<file path="config.mk">
export PLATFORM = asap7
export DESIGN_NAME = ccd_phase_monitor
export DESIGN_NICKNAME = d
export VERILOG_FILES = /design/src/rtl/ccd_phase_monitor_pkg.sv /design/src/rtl/ccd_quartet_decoder.sv /design/src/rtl/ccd_phase_monitor.sv
export SDC_FILE = /design/constraint.sdc
export NUM_CORES = 1
export LEC_CHECK = 0
export BUFFER_PORTS_ARGS = -buffer_cell BUFx2_ASAP7_75t_R
export CORE_MARGIN = 1.2
export CORE_UTILIZATION = 45
export CORNER = BC
export CTS_CLUSTER_SIZE = 8
export DETAILED_ROUTE_END_ITERATION = 8
export PLACE_DENSITY_LB_ADDON = 0.1
export SLEW_MARGIN = 40
export SYNTH_ARGS = -nofsm -noshare
export SYNTH_HDL_FRONTEND = slang
export SYNTH_SLANG_ARGS = --single-unit
export TNS_END_PERCENT = 100
</file>
<file path="constraint.sdc">
# times in ps, capacitances in fF
create_clock -name i_clk -period 260 [get_ports i_clk]
set_input_delay 13 -clock i_clk [delete_from_list [all_inputs] [get_ports i_clk]]
set_output_delay 13 -clock i_clk [all_outputs]
set_load 0.5 [all_outputs]
</file>
<file path="src/rtl/ccd_phase_monitor_pkg.sv">
// Shared definitions for the CCD four-phase clock protocol: phase codes, monitor FSM
// encoding, error flag indices and the frame result payload.
package ccd_phase_monitor_pkg;

    localparam int unsigned CODE_W  = 4;
    localparam int unsigned SUB_W   = 2;
    localparam int unsigned SHIFT_W = 14;
    localparam int unsigned HOLD_W  = 32;
    localparam int unsigned PW_W    = 16;
    localparam int unsigned FCNT_W  = 16;
    localparam int unsigned ERR_W   = 4;

    // Phase code layout is {p, l1, l2, r}
    localparam logic [CODE_W-1:0] CODE_SETUP = 4'b1000;
    localparam logic [CODE_W-1:0] CODE_PULSE = 4'b1011;
    localparam logic [CODE_W-1:0] CODE_HOLD  = 4'b0000;
    localparam logic [CODE_W-1:0] CODE_Q0    = 4'b0011;
    localparam logic [CODE_W-1:0] CODE_Q1    = 4'b0010;
    localparam logic [CODE_W-1:0] CODE_Q2    = 4'b0100;
    localparam logic [CODE_W-1:0] CODE_Q3    = 4'b0100;

    localparam int unsigned ERR_SEQ    = 0;
    localparam int unsigned ERR_SHIFT  = 1;
    localparam int unsigned ERR_PWIDTH = 2;
    localparam int unsigned ERR_SAT    = 3;

    typedef enum logic [1:0] {
        ST_SYNC  = 2'd0,
        ST_SHIFT = 2'd1,
        ST_HOLD  = 2'd2,
        ST_PULSE = 2'd3
    } state_e;

    typedef struct packed {
        logic [SHIFT_W-1:0] shift_count;
        logic [HOLD_W-1:0]  hold_cycles;
        logic [PW_W-1:0]    p_width;
    } frame_res_t;

    function automatic logic [CODE_W-1:0] quartet_code(input logic [SUB_W-1:0] idx);
        logic [CODE_W-1:0] code;
        case (idx)
            2'd0:    code = CODE_Q0;
            2'd1:    code = CODE_Q1;
            2'd2:    code = CODE_Q2;
            default: code = CODE_Q3;
        endcase
        return code;
    endfunction

endpackage

</file>
<file path="src/rtl/ccd_quartet_decoder.sv">
// Shift-quartet sub-phase tracker: compares each code against the expected quartet
// entry and flags quartet completion or a sequence violation.
module ccd_quartet_decoder
    import ccd_phase_monitor_pkg::*;
(
    input  logic              clk,
    input  logic              rst_n,
    input  logic              enable,
    input  logic [CODE_W-1:0] code,
    input  logic              active,
    input  logic              load,
    output logic              quartet_done_c,
    output logic              seq_err_c,
    output logic              at_boundary_c
);

    logic [SUB_W-1:0] sub_q, sub_d;
    logic             match_c;

    // HOLD is only a legal exit between quartets, never mid-quartet
    always_comb begin
        match_c        = (code == quartet_code(sub_q));
        at_boundary_c  = (sub_q == 2'd0);
        quartet_done_c = active && match_c && (sub_q == 2'd3);
        seq_err_c      = active && !match_c && !(at_boundary_c && (code == CODE_HOLD));
        sub_d          = sub_q;
        if (!enable) begin
            sub_d = '0;
        end else if (load) begin
            sub_d = 2'd1;
        end else if (active && match_c) begin
            sub_d = sub_q + 2'd1;
        end
    end

    always_ff @(posedge clk or negedge rst_n) begin
        if (!rst_n) begin
            sub_q <= '0;
        end else begin
            sub_q <= sub_d;
        end
    end

endmodule

</file>
<file path="src/rtl/ccd_phase_monitor.sv">
// CCD phase protocol monitor: tracks SHIFT/HOLD/PULSE frames, measures them and
// keeps sticky error flags. Define CCD_MON_FRAME_CNT_EN to build the frame counter.
module ccd_phase_monitor
    import ccd_phase_monitor_pkg::*;
#(
    parameter int unsigned EXP_SHIFTS  = 2052,
    parameter int unsigned MIN_P_WIDTH = 72
) (
    input  logic               i_clk,
    input  logic               i_rst_n,
    input  logic               i_enable,
    input  logic               i_phi_p,
    input  logic               i_phi_l1,
    input  logic               i_phi_l2,
    input  logic               i_phi_r,
    input  logic               i_clr_err,
    output logic               o_frame_valid,
    output logic [SHIFT_W-1:0] o_shift_count,
    output logic [HOLD_W-1:0]  o_hold_cycles,
    output logic [PW_W-1:0]    o_p_width,
    output logic [ERR_W-1:0]   o_err,
    output logic [1:0]         o_state,
    output logic [FCNT_W-1:0]  o_frame_count
);

    logic [CODE_W-1:0]  code_q, code_d;
    state_e             state_q, state_d;
    logic               armed_q, armed_d;
    logic [SHIFT_W-1:0] shift_cnt_q, shift_cnt_d;
    logic [HOLD_W-1:0]  hold_cnt_q, hold_cnt_d;
    logic [PW_W-1:0]    p_cnt_q, p_cnt_d;
    logic               sat_q, sat_d;
    logic               end_q, end_d;
    frame_res_t         snap_q, snap_d;
    logic [ERR_W-1:0]   err_set_q, err_set_d;
    logic               frame_valid_q, frame_valid_d;
    frame_res_t         res_q, res_d;
    logic [ERR_W-1:0]   err_q, err_d;
    logic               dec_active, dec_load;
    logic               quartet_done_c, seq_err_c, at_boundary_c;

    ccd_quartet_decoder u_quartet_decoder (
        .clk            (i_clk),
        .rst_n          (i_rst_n),
        .enable         (i_enable),
        .code           (code_q),
        .active         (dec_active),
        .load           (dec_load),
        .quartet_done_c (quartet_done_c),
        .seq_err_c      (seq_err_c),
        .at_boundary_c  (at_boundary_c)
    );

    always_comb code_d = {i_phi_p, i_phi_l1, i_phi_l2, i_phi_r};

    // Frame FSM; the frame-ending 0011 also serves as Q0 of the following frame
    always_comb begin
        state_d     = state_q;
        armed_d     = armed_q;
        shift_cnt_d = shift_cnt_q;
        hold_cnt_d  = hold_cnt_q;
        p_cnt_d     = p_cnt_q;
        sat_d       = sat_q;
        end_d       = 1'b0;
        snap_d      = snap_q;
        err_set_d   = '0;
        dec_active  = 1'b0;
        dec_load    = 1'b0;

        case (state_q)
            ST_SYNC: begin
                if (code_q[CODE_W-1]) armed_d = 1'b1;
                if (armed_q && (code_q == CODE_Q0)) begin
                    state_d     = ST_SHIFT;
                    armed_d     = 1'b0;
                    dec_load    = 1'b1;
                    shift_cnt_d = '0;
                    hold_cnt_d  = '0;
                    p_cnt_d     = '0;
                    sat_d       = 1'b0;
                end
            end
            ST_SHIFT: begin
                dec_active = 1'b1;
                if (seq_err_c) begin
                    state_d            = ST_SYNC;
                    err_set_d[ERR_SEQ] = 1'b1;
                end else if (quartet_done_c) begin
                    if (shift_cnt_q == '1) sat_d = 1'b1;
                    else                   shift_cnt_d = shift_cnt_q + SHIFT_W'(1);
                end else if (at_boundary_c && (code_q == CODE_HOLD)) begin
                    state_d    = ST_HOLD;
                    hold_cnt_d = HOLD_W'(1);
                end
            end
            ST_HOLD: begin
                if (code_q == CODE_HOLD) begin
                    if (hold_cnt_q == '1) sat_d = 1'b1;
                    else                  hold_cnt_d = hold_cnt_q + HOLD_W'(1);
                end else if (code_q == CODE_PULSE) begin
                    state_d = ST_PULSE;
                    p_cnt_d = PW_W'(1);
                end else begin
                    state_d            = ST_SYNC;
                    err_set_d[ERR_SEQ] = 1'b1;
                end
            end
            ST_PULSE: begin
                if (code_q == CODE_PULSE) begin
                    if (p_cnt_q == '1) sat_d = 1'b1;
                    else               p_cnt_d = p_cnt_q + PW_W'(1);
                end else if (code_q == CODE_Q0) begin
                    end_d                 = 1'b1;
                    snap_d.shift_count    = shift_cnt_q;
                    snap_d.hold_cycles    = hold_cnt_q;
                    snap_d.p_width        = p_cnt_q;
                    err_set_d[ERR_SHIFT]  = (shift_cnt_q != SHIFT_W'(EXP_SHIFTS));
                    err_set_d[ERR_PWIDTH] = (p_cnt_q < PW_W'(MIN_P_WIDTH));
                    err_set_d[ERR_SAT]    = sat_q;
                    state_d               = ST_SHIFT;
                    dec_load              = 1'b1;
                    shift_cnt_d           = '0;
                    hold_cnt_d            = '0;
                    p_cnt_d               = '0;
                    sat_d                 = 1'b0;
                end else begin
                    state_d            = ST_SYNC;
                    err_set_d[ERR_SEQ] = 1'b1;
                end
            end
            default: state_d = ST_SYNC;
        endcase

        if (!i_enable) begin
            state_d     = ST_SYNC;
            armed_d     = 1'b0;
            shift_cnt_d = '0;
            hold_cnt_d  = '0;
            p_cnt_d     = '0;
            sat_d       = 1'b0;
            end_d       = 1'b0;
            err_set_d   = '0;
        end
    end

    // Result stage: a flag raised in the same cycle as i_clr_err survives the clear
    always_comb begin
        frame_valid_d = end_q;
        res_d         = end_q ? snap_q : res_q;
        err_d         = (err_q & ~{ERR_W{i_clr_err}}) | err_set_q;
    end

    always_ff @(posedge i_clk or negedge i_rst_n) begin
        if (!i_rst_n) begin
            code_q        <= '0;
            state_q       <= ST_SYNC;
            armed_q       <= 1'b0;
            shift_cnt_q   <= '0;
            hold_cnt_q    <= '0;
            p_cnt_q       <= '0;
            sat_q         <= 1'b0;
            end_q         <= 1'b0;
            snap_q        <= '0;
            err_set_q     <= '0;
            frame_valid_q <= 1'b0;
            res_q         <= '0;
            err_q         <= '0;
        end else begin
            code_q        <= code_d;
            state_q       <= state_d;
            armed_q       <= armed_d;
            shift_cnt_q   <= shift_cnt_d;
            hold_cnt_q    <= hold_cnt_d;
            p_cnt_q       <= p_cnt_d;
            sat_q         <= sat_d;
            end_q         <= end_d;
            snap_q        <= snap_d;
            err_set_q     <= err_set_d;
            frame_valid_q <= frame_valid_d;
            res_q         <= res_d;
            err_q         <= err_d;
        end
    end

`ifdef CCD_MON_FRAME_CNT_EN
    logic [FCNT_W-1:0] frame_cnt_q, frame_cnt_d;

    always_comb begin
        frame_cnt_d = frame_cnt_q;
        if (!i_enable)  frame_cnt_d = '0;
        else if (end_q) frame_cnt_d = frame_cnt_q + FCNT_W'(1);
    end

    always_ff @(posedge i_clk or negedge i_rst_n) begin
        if (!i_rst_n) frame_cnt_q <= '0;
        else          frame_cnt_q <= frame_cnt_d;
    end

    assign o_frame_count = frame_cnt_q;
`else
    assign o_frame_count = '0;
`endif

    assign o_frame_valid = frame_valid_q;
    assign o_shift_count = res_q.shift_count;
    assign o_hold_cycles = res_q.hold_cycles;
    assign o_p_width     = res_q.p_width;
    assign o_err         = err_q;
    assign o_state       = 2'(state_q);

endmodule

</file>
# Word level (Yosys, flattened, before mapping)
# Index checks and enable logic that the tools add are counted.
# totals
regBits	206
latch_bits	0
ramBits	0
rom_bits	0
inputBits	8
output_inout_bits	85
wordCells	152
mem_count	0
# classes
n_addsub	4
multipliers	0
div_mod_pow	0
n_lt_le_gt_ge	1
eq_ne	36
n_shift	0
muxes	71
bitwise_logic	4
n_reduce_logical	18
# op_table
op	count
32-bit two-way mux	9
32-bit one-hot mux with 4 select lines	1
16-bit two-way mux	7
14-bit two-way mux	7
16-bit one-hot mux with 3 select lines	1
14-bit one-hot mux with 3 select lines	1
3-bit inequality test, second input constant	13
32-bit by 1-bit adder with 32-bit output, second input constant	1
32-bit == test, second input constant	1
1-bit two-way mux	25
2-bit two-way mux	11
16-bit by 1-bit adder with 16-bit output, second input constant	1
16-bit == test, second input constant	1
16-bit by 7-bit less-than comparator with 1-bit output, second input constant	1
4-bit inequality test, second input constant	4
8-bit AND reduction	2
14-bit by 1-bit adder with 14-bit output, second input constant	1
14-bit == test, second input constant	1
14-bit by 12-bit inequality test with 1-bit output, second input constant	1
4-bit two-way mux	2
4-bit by 1-bit inequality test with 1-bit output, second input constant	2
2-bit one-hot mux with 4 select lines	1
7-bit AND reduction	1
2-bit == test, second input constant	3
other kinds (26)	36

# Logic depth before layout (Yosys ltp)
# Gate-level depths: netlist of run 1.
# logic_depth
word_depth	9
depth_mapped	9
mapped_depth_nobuf	6

# Cells and area by module
# A second synthesis of run 1 with hierarchy kept.
# unflattened
cells_unflattened	989
hier_area_um2	148.177
# modules_own_cells
module	n_inst	cells_per_inst	area_per_inst_um2	seq_area_each_um2
ccd_phase_monitor	1	965	145.392	77.332
ccd_quartet_decoder	1	24	2.785	0.758

# Worst setup path after synthesis of run 1
# OpenSTA, ideal clock, no wires.
# synth_path
path_type	reg2reg
start	register hold_cnt_q[0]
end	register hold_cnt_q[17]
setup_ps	14.8
arrival_ps	240.6
required_ps	245.2
slack_ps	4.7
path_stages_with_launch	8
path_buffers	2
period_less_slack_ps	255.3
cell_sequence	DFFASRHQNx1 OR4x1 OR3x1 OR4x1 NAND3x2 BUFx6f BUFx6f OA211x2
# synth_via
elab_chain_cells	5
elab_cells_between_ends	8
classes_between	add/sub: 1; eq/ne: 2; mux: 4; reduce/logical: 1
# synth_lines
element	line_no	source
start: declaration	ccd_phase_monitor.sv:30	logic [HOLD_W-1:0] hold_cnt_q, hold_cnt_d;
start signal: assignment	ccd_phase_monitor.sv:173	hold_cnt_q <= hold_cnt_d;
32-bit by 1-bit adder with 32-bit output	ccd_phase_monitor.sv:99	else hold_cnt_d = hold_cnt_q + HOLD_W'(1);
32-bit two-way mux	ccd_phase_monitor.sv:98	if (hold_cnt_q == '1) sat_d = 1'b1;
32-bit two-way mux	ccd_phase_monitor.sv:97	if (code_q == CODE_HOLD) begin
32-bit one-hot mux with 4 select lines	ccd_phase_monitor.sv:70	case (state_q)
32-bit two-way mux	ccd_phase_monitor.sv:134	if (!i_enable) begin
# Parallel ways exist; a longest one is shown, timed or not. The select of a mux whose other input is x is not followed.
# A chain may end at the register's enable or synchronous reset.

# Final worst setup path of run 1
# layout_path
start	register hold_cnt_q[23]
end	register hold_cnt_q[27]
# The elaborated chain is that of the path after synthesis.

==> metrics.md, run 1 <==
| Metric | Value |
|---|---|
| Fin. Hold Viols | `0` |
| RSZ-0062 raised after global routing | `no` |
| Reg-to-reg critical path startpoint | `hold_cnt_q[23]$_DFFE_PN0P_` |
| Via/cell ratio | `~6.7` |
| Reg-to-reg critical path endpoint | `hold_cnt_q[27]$_DFFE_PN0P_` |
| Post-detail-place hpwl | `roughly 2 mm` |
| Post-synth ARST share | `100%` |
| Area Growth Syn to Fin | `19.5%` |
| TritonRoute pass-1 iters | `4` |
| Setup_tns | `0 ps` |
| Cts-stage hold buffer count | `38` |
| Initial core utilization | `a little under half` |
| Place WS | `12.6 ps` |
| Final WL | `between 2 and 3 mm` |
| Tightest Hold Check Type | `primary input to register` |
| CP Data Required Time | `roughly 320 ps` |
| Kind of critical path | `register to register` |
| GRT overflow | `0` |
| Cts repair resizes | `0` |
| Hold_ws | `a little over 5 ps` |
| P_leak | `between 90 and 100 nW` |
| GRT Util Overall | `between 8 and 9%` |
| Clock Latency Late Sink | `74 ps` |
| Worst-path clk slew | `roughly 11 ps` |
| Final WS setup | `8.04 ps` |
| Worst Path Max Fanout | `15` |
| Power Density | `roughly 13000 nW/µm²` |
| R2R depth | `7` |
| Largest net degree at the start of global routing | `around 50` |
| CTS sink cnt | `about 200` |
| Synth Flop Type | `DFFASRHQNx1` |
| Post-route DRC | `0` |
| Hold path cells | `5` |
| Die span in x | `20.5 µm` |
| Final setup viols | `0` |
| TritonCTS Buffers | `29` |
| #FFs+latches synth | `206` |
| FP Rows | `66` |
| CP arrival | `approximately 310 ps` |
| Unique masters post-synth | `37` |
| CP Launch Type | `register` |
| PortBufs | `between 70 and 80` |
| Max IR drop VDD | `0.00426 V` |
| Io pins | `93` |
| Postcts setup bufs | `0` |
| Vias | `about 10000` |
| Wire length on M2 | `around 1.2 mm` |
| Drt wl/cell | `1.89 µm` |
| Slew margin rel. | `between 50% and 60%` |
| Mean Syn Cell Area | `roughly 0.15 µm²` |
| Routability Congestion | `between 0.5 and 0.6` |
| Total Power | `between 2 and 2.5 mW` |
| CTS tree | `done` |
| Die ar. | `419 µm²` |
| Ys Warns | `1` |
| DR WL M4 | `about 260 µm` |
| Post-synthesis sequential area ratio | `~53%` |
| Die H | `20.5 µm` |
| Routed length on M3 | `~1.3 mm` |
| Max Cap Viol | `0` |
| Status | `finished, final reports clean` |
| Layout Skew | `a little under 6 ps` |
| Ant diodes | `0` |
| Antenna Violating Nets Remaining | `0` |
| Period Utilization, post-route | `96.9%` |
| Post-synth design cell area | `roughly 150 µm²` |
| CORE AREA | `~320 µm²` |
| Worst Tran Pin Value | `about 130 ps` |
| Peak Freq | `3.97 GHz` |
| Post-layout min period | `around 250 ps` |
| Layout Nets | `between 1000 and 1500` |
| Initial DRC count | `approximately 220` |
| Synth Instances | `973` |
| R2R setup slack | `about 8.0 ps` |
| Share of cells above drive strength 1 | `between 30% and 40%` |
| First-pass GRT wire length | `roughly 4.5 mm` |
| Root Buffer | `BUFx4` |
| Clock Tree Buf Depth | `3` |
| H-tree levels | `1` |
| Vias in the first global route | `8881` |
| Hold endpoint | `err_set_q[3]$_DFF_PN0_` |
| Final Slew Violations | `0` |
| CP Capture Type | `register` |
| Hold_sp | `i_enable` |
[worst max-delay path, stage by stage (launching register included)]
cell,delay [ps]
DFFASRHQNx1,43
OR3x1,32
OR5x1,39
OR4x1,36
NAND3x2,25
BUFx6f,23
OR3x1,17
AND3x1,19
[placed cells by master (no fill, tap or decap), types with 24 or more instances in the layout]
master / instances
OA21x2: 120
OA211x2: 28
BUFx8: 27
AOI21x1: 31
OAI21x1: 31
BUFx3: 67
AO21x1: 25
AND3x1: 29
BUFx2: 114
DFFASRHQNx1: 206
AND2x2: 40
INVx1: 121
NAND2x1: 124
OR3x1: 37
NOR2x1: 24
TIEHIx1: 206
[where the power goes]
| part | internal [mW] | switching [mW] |
|---|---|---|
| sequential | 0.771 | 0.0389 |
| combinational | 0.199 | 0.300 |
| clock | 0.497 | 0.397 |
| total | 1.47 | 0.736 |
[per-stage QoR]
stage / util (%) / instances / cell area, µm²
2_1_floorplan: - / 1193 / 157
3_3_place_gp: 52.3 / 1408 / 168
3_5_place_dp: 52.3 / 1408 / 168
4_1_cts: 54.8 / 1476 / 175
5_1_grt: 54.8 / 1477 / 176
6_report: 54.8 / 1477 / 176
[flip-flops by register name (all words and copies together) (netlist names)]
| register | cells |
|---|---|
| armed_q | 1 |
| code_q | 4 |
| end_q | 1 |
| err_set_q | 4 |
| hold_cnt_q | 32 |
| o_err | 4 |
| o_frame_valid | 1 |
| o_hold_cycles | 32 |
| o_p_width | 16 |
| o_shift_count | 14 |
| o_state | 2 |
| p_cnt_q | 16 |
| sat_q | 1 |
| shift_cnt_q | 14 |
| snap_q | 62 |
| u_quartet_decoder.sub_q | 2 |
[metal layers]
metal  part of all wire, %  track usage (%)
M2                      42             20.8
M3                      45             15.1
M4                     9.4             1.98
M5                     3.1             1.78
M6                       0                0
M7                       0                0
[cell type report]
cell class	count	area (µm²)
Clock buffer	30	5.03
Sequential cell	206	78.1
Timing Repair Buffer	190	15.4
Tie cell	222	9.71
Tap cell	132	3.85
Fill cell	1733	145
Multi-Input combinational cell	575	58.1
Inverter	122	5.35
[cells in the mapped netlist, types with 4 or more instances]
cell,n,area [µm²]
AOI21x1,31,3.62
AO21x1,25,2.19
OR2x2,14,1.22
OR5x1,8,0.933
AND4x1,14,1.43
BUFx2,58,4.23
OA211x2,28,3.27
AND2x2,40,3.50
INVx1,122,5.34
OR4x1,17,1.74
BUFx6f,4,0.583
NOR3x1,4,0.642
OAI21x1,31,3.62
BUFx3,5,0.437
NOR2x1,24,2.10
DFFASRHQNx1,206,78.1
AOI22x1,5,0.729
OA21x2,120,12.2
OR3x1,37,3.24
NAND2x1,124,10.8
AND3x1,29,2.54
AOI211x1,7,1.22
[cell families (layout without fill, tap and decap cells)]
logic type	count (synthesis)	after routing	share of synthesized area, %
xor+xnor	3	3	0.327
flops	206	206	53.1
simple gates	315	315	19.6
buf+inv	190	342	7.28
other cells	2	222	0.0595
compound gates	257	257	19.5
[worst max-delay path by stage]
stage	from	endpoint	slack, ps	cells past startpoint
finish	hold_cnt_q[23]$_DFFE_PN0P_	hold_cnt_q[27]$_DFFE_PN0P_	8	7
global route	hold_cnt_q[23]$_DFFE_PN0P_	hold_cnt_q[27]$_DFFE_PN0P_	2	7
CTS	p_cnt_q[1]$_DFFE_PN0P_	p_cnt_q[0]$_DFFE_PN0P_	9	6
detailed placement	hold_cnt_q[20]$_DFFE_PN0P_	hold_cnt_q[27]$_DFFE_PN0P_	13	7
global placement	p_cnt_q[1]$_DFFE_PN0P_	p_cnt_q[0]$_DFFE_PN0P_	15	6
floorplan	hold_cnt_q[0]$_DFFE_PN0P_	hold_cnt_q[17]$_DFFE_PN0P_	5	7
Power figures use the tool's default switching activity.
==> inputs of run 2 (changes only) <==
- CORE_UTILIZATION: 45 -> 53
==> metrics.md, run 2 (synthesis gave the netlist of run 1 again) <==
| Metric | Value |
|---|---|
| Area Growth Syn to Fin | `19.4%` |
| Wire length on M2 | `around 1.1 mm` |
| TritonRoute pass-1 iters | `4` |
| CP Capture Type | `register` |
| CP Data Required Time | `between 300 and 400 ps` |
| Worst Tran Pin Value | `about 170 ps` |
| CP arrival | `approximately 320 ps` |
| Final setup viols | `0` |
| Final WS setup | `between 10 and 15 ps` |
| Antenna Violating Nets Remaining | `0` |
| Layout Skew | `about 5.0 ps` |
| PortBufs | `76` |
| Period Utilization, post-route | `between 90% and 100%` |
| Die H | `between 15 and 20 µm` |
| Max Cap Viol | `0` |
| CP Launch Type | `register` |
| Power Density | `12600 nW/µm²` |
| Commonest non-fill, non-tap cells in the layout | `DFFASRHQNx1, TIEHIx1, NAND2x1, INVx1, OA21x2` |
| Layout Nets | `1354` |
| Share of cells above drive strength 1 | `around 32%` |
| Final WL | `around 2.7 mm` |
| Die ar. | `363 µm²` |
| Max IR drop VDD | `approximately 0.007 V` |
| Kind of critical path | `register to register` |
| Ant diodes | `0` |
| GRT Util Overall | `just over 9%` |
| Largest net degree at the start of global routing | `just under 60` |
| Cts-stage hold buffer count | `40` |
| Initial DRC count | `~220` |
| Setup_tns | `0 ps` |
| Hold_ws | `roughly 3.4 ps` |
| Postcts setup bufs | `0` |
| Routed length on M3 | `1.28 mm` |
| Initial core utilization | `a little over half` |
| GRT overflow | `0` |
| Io pins | `a little over 90` |
| P_leak | `just over 90 nW` |
| Clock Tree Buf Depth | `3` |
| Vias | `around 9900` |
| Clock Latency Late Sink | `roughly 74 ps` |
| Post-layout min period | `around 250 ps` |
| RSZ-0062 raised after global routing | `no` |
| CTS tree | `done` |
| Routability Congestion | `approximately 0.57` |
| Worst-path clk slew | `11 ps` |
| Worst Path Max Fanout | `9` |
| Vias in the first global route | `9001` |
| Slew margin rel. | `around 48%` |
| # fillers | `approximately 1500` |
| First-pass GRT wire length | `approximately 4.4 mm` |
| CTS sink cnt | `206` |
| Status | `finished, final reports clean` |
| H-tree levels | `1` |
| Final Slew Violations | `0` |
| Root Buffer | `BUFx4` |
| CORE AREA | `around 270 µm²` |
| DR WL M4 | `between 200 and 300 µm` |
| Via/cell ratio | `~6.7` |
| Die span in x | `19.1 µm` |
| Cts repair resizes | `0` |
| Fin. Hold Viols | `0` |
| Peak Freq | `4.02 GHz` |
| Largest register by flop count | `snap_q` |
| Max reg flops | `between 60 and 70` |
| FP Rows | `between 60 and 70` |
| Post-detail-place hpwl | `between 1.5 and 2 mm` |
| Tightest Hold Check Type | `primary input to register` |
| Post-route DRC | `0` |
| Drt wl/cell | `between 1.5 and 2 µm` |
| Place WS | `around 16 ps` |
| TritonCTS Buffers | `29` |
[run 2: area by class of cell]
cell class	instances	area, µm²	area share (%)
Inverter	122	5.35	3.05
Clock buffer	30	5.03	2.87
Tap cell	122	3.56	2.03
Tie cell	222	9.71	5.53
Timing Repair Buffer	190	15.6	8.89
Sequential cell	206	78.1	44.5
Clock inverter	1	0.0729	0.0415
Multi-Input combinational cell	575	58.1	33.1
[run 2: critical path, cell delays in order (launching register included)]
cell,delay (ps)
DFFASRHQNx1,63
OR2x2,27
OR5x1,36
OR4x1,33
AND3x1,18
BUFx3,20
AO21x1,18
OA211x2,25
[run 2: metrics by stage]
| stage | power, mW | util [%] | instances | area (µm²) |
|---|---|---|---|---|
| after floorplan | 1.21 | - | 1193 | 157 |
| after global placement | 1.31 | 61.3 | 1397 | 167 |
| after detailed placement | 1.31 | 61.3 | 1397 | 167 |
| after CTS | 2.22 | 64.3 | 1468 | 175 |
| after global routing | 2.28 | 64.3 | 1468 | 175 |
| final | 2.21 | 64.3 | 1468 | 175 |
[run 2: layer usage]
| layer | GRT usage, % | up-vias | share of wire, % |
|---|---|---|---|
| M7 | 0 | - | 0 |
| M6 | 0 | 0 | 0 |
| M5 | 1.90 | 0 | 2.5 |
| M4 | 2.10 | 93 | 9.8 |
| M3 | 17.6 | 540 | 47 |
| M2 | 23.2 | 5500 | 40 |
| M1 | - | 3724 | - |
[run 2: path summary, 6_finish.rpt]
check	slack (ps)	cells past startpoint	from	to
worst min-delay path	3	5	i_enable	armed_q$_DFFE_PN0P_
worst max register to register	11	7	o_state[1]$_DFFE_PN0P_	p_cnt_q[8]$_DFFE_PN0P_
worst max-delay path	11	7	o_state[1]$_DFFE_PN0P_	p_cnt_q[8]$_DFFE_PN0P_
min in group asynchronous	8	6	i_rst_n	hold_cnt_q[15]$_DFFE_PN0P_
max in group asynchronous	181	6	i_rst_n	snap_q[19]$_DFFE_PN0P_
worst min register to register	31	1	err_set_q[0]$_DFF_PN0_	o_err[0]$_DFF_PN0_
[run 2: where the power goes]
| group | total [mW] | switching, mW | internal (mW) |
|---|---|---|---|
| clock | 0.897 | 0.397 | 0.500 |
| combinational | 0.503 | 0.304 | 0.198 |
| sequential | 0.809 | 0.0378 | 0.771 |
| total | 2.21 | 0.739 | 1.47 |
==> inputs of run 3 (changes only) <==
- SETUP_SLACK_MARGIN: not set -> 20.0
==> metrics.md, run 3 (synthesis gave the netlist of run 1 again) <==
| Metric | Value |
|---|---|
| Final Core Density | `65.3%` |
| Sw Share | `33.5%` |
| Flop pwr share | `36.0%` |
| Max Cap Viol | `0` |
| Worst-path clk slew | `about 11 ps` |
| CTS tree | `done` |
| Antenna Violating Nets Remaining | `0` |
| Final Slew Violations | `0` |
| Layout Skew | `around 6.4 ps` |
| Ant diodes | `0` |
| Multi-input logic area | `about 59 µm²` |
| Tightest Hold Check Type | `primary input to register` |
| Clock Latency Late Sink | `75 ps` |
| Largest net degree at the start of global routing | `slightly above 70` |
| Wire length on M2 | `~1.1 mm` |
| Die span in x | `19.1 µm` |
| CP arrival | `300 ps` |
| Initial core utilization | `between 50% and 60%` |
| GRT overflow | `0` |
| CTS sink cnt | `just over 200` |
| Clock power frac | `between 30% and 40%` |
| Peak Freq | `around 4.1 GHz` |
| RSZ-0062 raised after global routing | `yes` |
| GRT Util Overall | `a little under a tenth` |
| Clock Tree Buf Depth | `3` |
| Via/cell ratio | `approximately 6.8` |
| CP Launch Type | `register` |
| TritonCTS Buffers | `29` |
| Post-layout min period | `between 200 and 250 ps` |
| Largest register by flop count | `snap_q` |
| Power Density | `roughly 13000 nW/µm²` |
| Vias in the first global route | `slightly above 9000` |
| Final WS setup | `around 19 ps` |
| Drt wl/cell | `roughly 1.9 µm` |
| # fillers | `1545` |
| Share of cells above drive strength 1 | `between 30% and 40%` |
| Place WS | `approximately 11 ps` |
| H-tree levels | `1` |
| DR WL M4 | `between 200 and 250 µm` |
| Worst Tran Pin Value | `127 ps` |
| Period Utilization, post-route | `92.8%` |
| Io pins | `just over 90` |
| PortBufs | `76` |
| Status | `finished, final reports clean` |
| CORE AREA | `around 270 µm²` |
| Register area | `roughly 78 µm²` |
| Post-detail-place hpwl | `between 1.5 and 2 mm` |
| Initial DRC count | `280` |
| Fin. Hold Viols | `0` |
| Hold_ws | `around 6.6 ps` |
| Total Power | `around 2.2 mW` |
| Area Growth Syn to Fin | `21.3%` |
| NetSw | `roughly 0.75 mW` |
| Final setup viols | `0` |
| Setup_tns | `0 ps` |
| CP Data Required Time | `~320 ps` |
| Comb power frac | `around a quarter` |
| Kind of critical path | `register to register` |
| Die ar. | `363 µm²` |
| Post-route DRC | `0` |
| Internal power | `~1.5 mW` |
| CP Capture Type | `register` |
| Layout Nets | `between 1000 and 1500` |
| Final WL | `2.77 mm` |
| Root Buffer | `BUFx4` |
| Worst Path Max Fanout | `23` |
| Slew margin rel. | `60.4%` |
| Vias | `around 10000` |
| First-pass GRT wire length | `around 4.5 mm` |
| P_leak | `roughly 95 nW` |
| Max IR drop VDD | `around 0.0066 V` |
| FP Rows | `61` |
| Die H | `19.1 µm` |
| Routability Congestion | `0.573` |
| Routed length on M3 | `between 1 and 1.5 mm` |
| TritonRoute pass-1 iters | `4` |
| Commonest non-fill, non-tap cells in the layout | `DFFASRHQNx1, TIEHIx1, NAND2x1, INVx1, OA21x2` |
| Max reg flops | `slightly above 60` |
[run 3: cell count changes in the layout (fill, tap and decap cells not counted), sizes merged]
cell / previous run / this run
BUF: 220 / 243
AND3: 30 / 31
OA211: 28 / 29
[run 3: worst max-delay path: stages, from the launching register on]
cell         delay (ps)
DFFASRHQNx1          42
OR5x1                43
OR5x1                31
OR4x2                38
NAND3x2              17
BUFx6f               22
OA211x2              26
[run 3: routing by layer]
metal,vias to the layer above,track usage [%],part of all wire (%)
M3,568,18.2,48
M7,-,0,0
M4,100,1.81,8.7
M1,3778,-,-
M5,0,1.77,2.7
M6,0,0,0
M2,5693,23.6,40
[run 3: cell type report]
cell class / instances / area share, %
multi-input combinational: 577 / 32.9
tie: 222 / 5.45
sequential: 206 / 43.8
inverter: 122 / 3.01
timing repair buffer: 212 / 10.0
tap: 122 / 2.00
clock inverter: 1 / 0.0409
clock buffer: 31 / 2.81
[run 3: path summary, 6_finish.rpt]
kind                       slack (ps)                        from                         end  cells after the start
max                                19  hold_cnt_q[20]$_DFFE_PN0P_  hold_cnt_q[11]$_DFFE_PN0P_                      6
min                                 7                    i_enable         armed_q$_DFFE_PN0P_                      5
max reg2reg                        19  hold_cnt_q[20]$_DFFE_PN0P_  hold_cnt_q[11]$_DFFE_PN0P_                      6
min reg2reg                        33      err_set_q[1]$_DFF_PN0_          o_err[1]$_DFF_PN0_                      1
max in group asynchronous         171                     i_rst_n      err_set_q[2]$_DFF_PN0_                      8
min in group asynchronous          10                     i_rst_n      snap_q[34]$_DFFE_PN0P_                      6
[run 3: timing repair]
item / in CTS / in global routing
setup buffers: 12 / 13
pin swaps: 14 / 6
cloned: 2 / 0
setup endpoints to repair: 35 / 39
hold buffers: 40 / 0
hold endpoints to repair: 112 / 0
resized for setup: 9 / 5
[run 3: stage by stage]
step / area, µm² / cells
after floorplan: 157 / 1193
final: 178 / 1493
after CTS: 176 / 1478
after global placement: 167 / 1392
after detailed placement: 167 / 1392
after global routing: 178 / 1493
[run 3: power by group through the flow]
| stage | clock network, mW | registers, mW | logic, mW |
|---|---|---|---|
| 2_1_floorplan | 0 | 0.830 | 0.382 |
| 3_3_place_gp | 0 | 0.825 | 0.478 |
| 3_5_place_dp | 0 | 0.826 | 0.480 |
| 4_1_cts | 0.901 | 0.810 | 0.524 |
| 5_1_grt | 0.939 | 0.811 | 0.573 |
| 6_report | 0.890 | 0.809 | 0.548 |
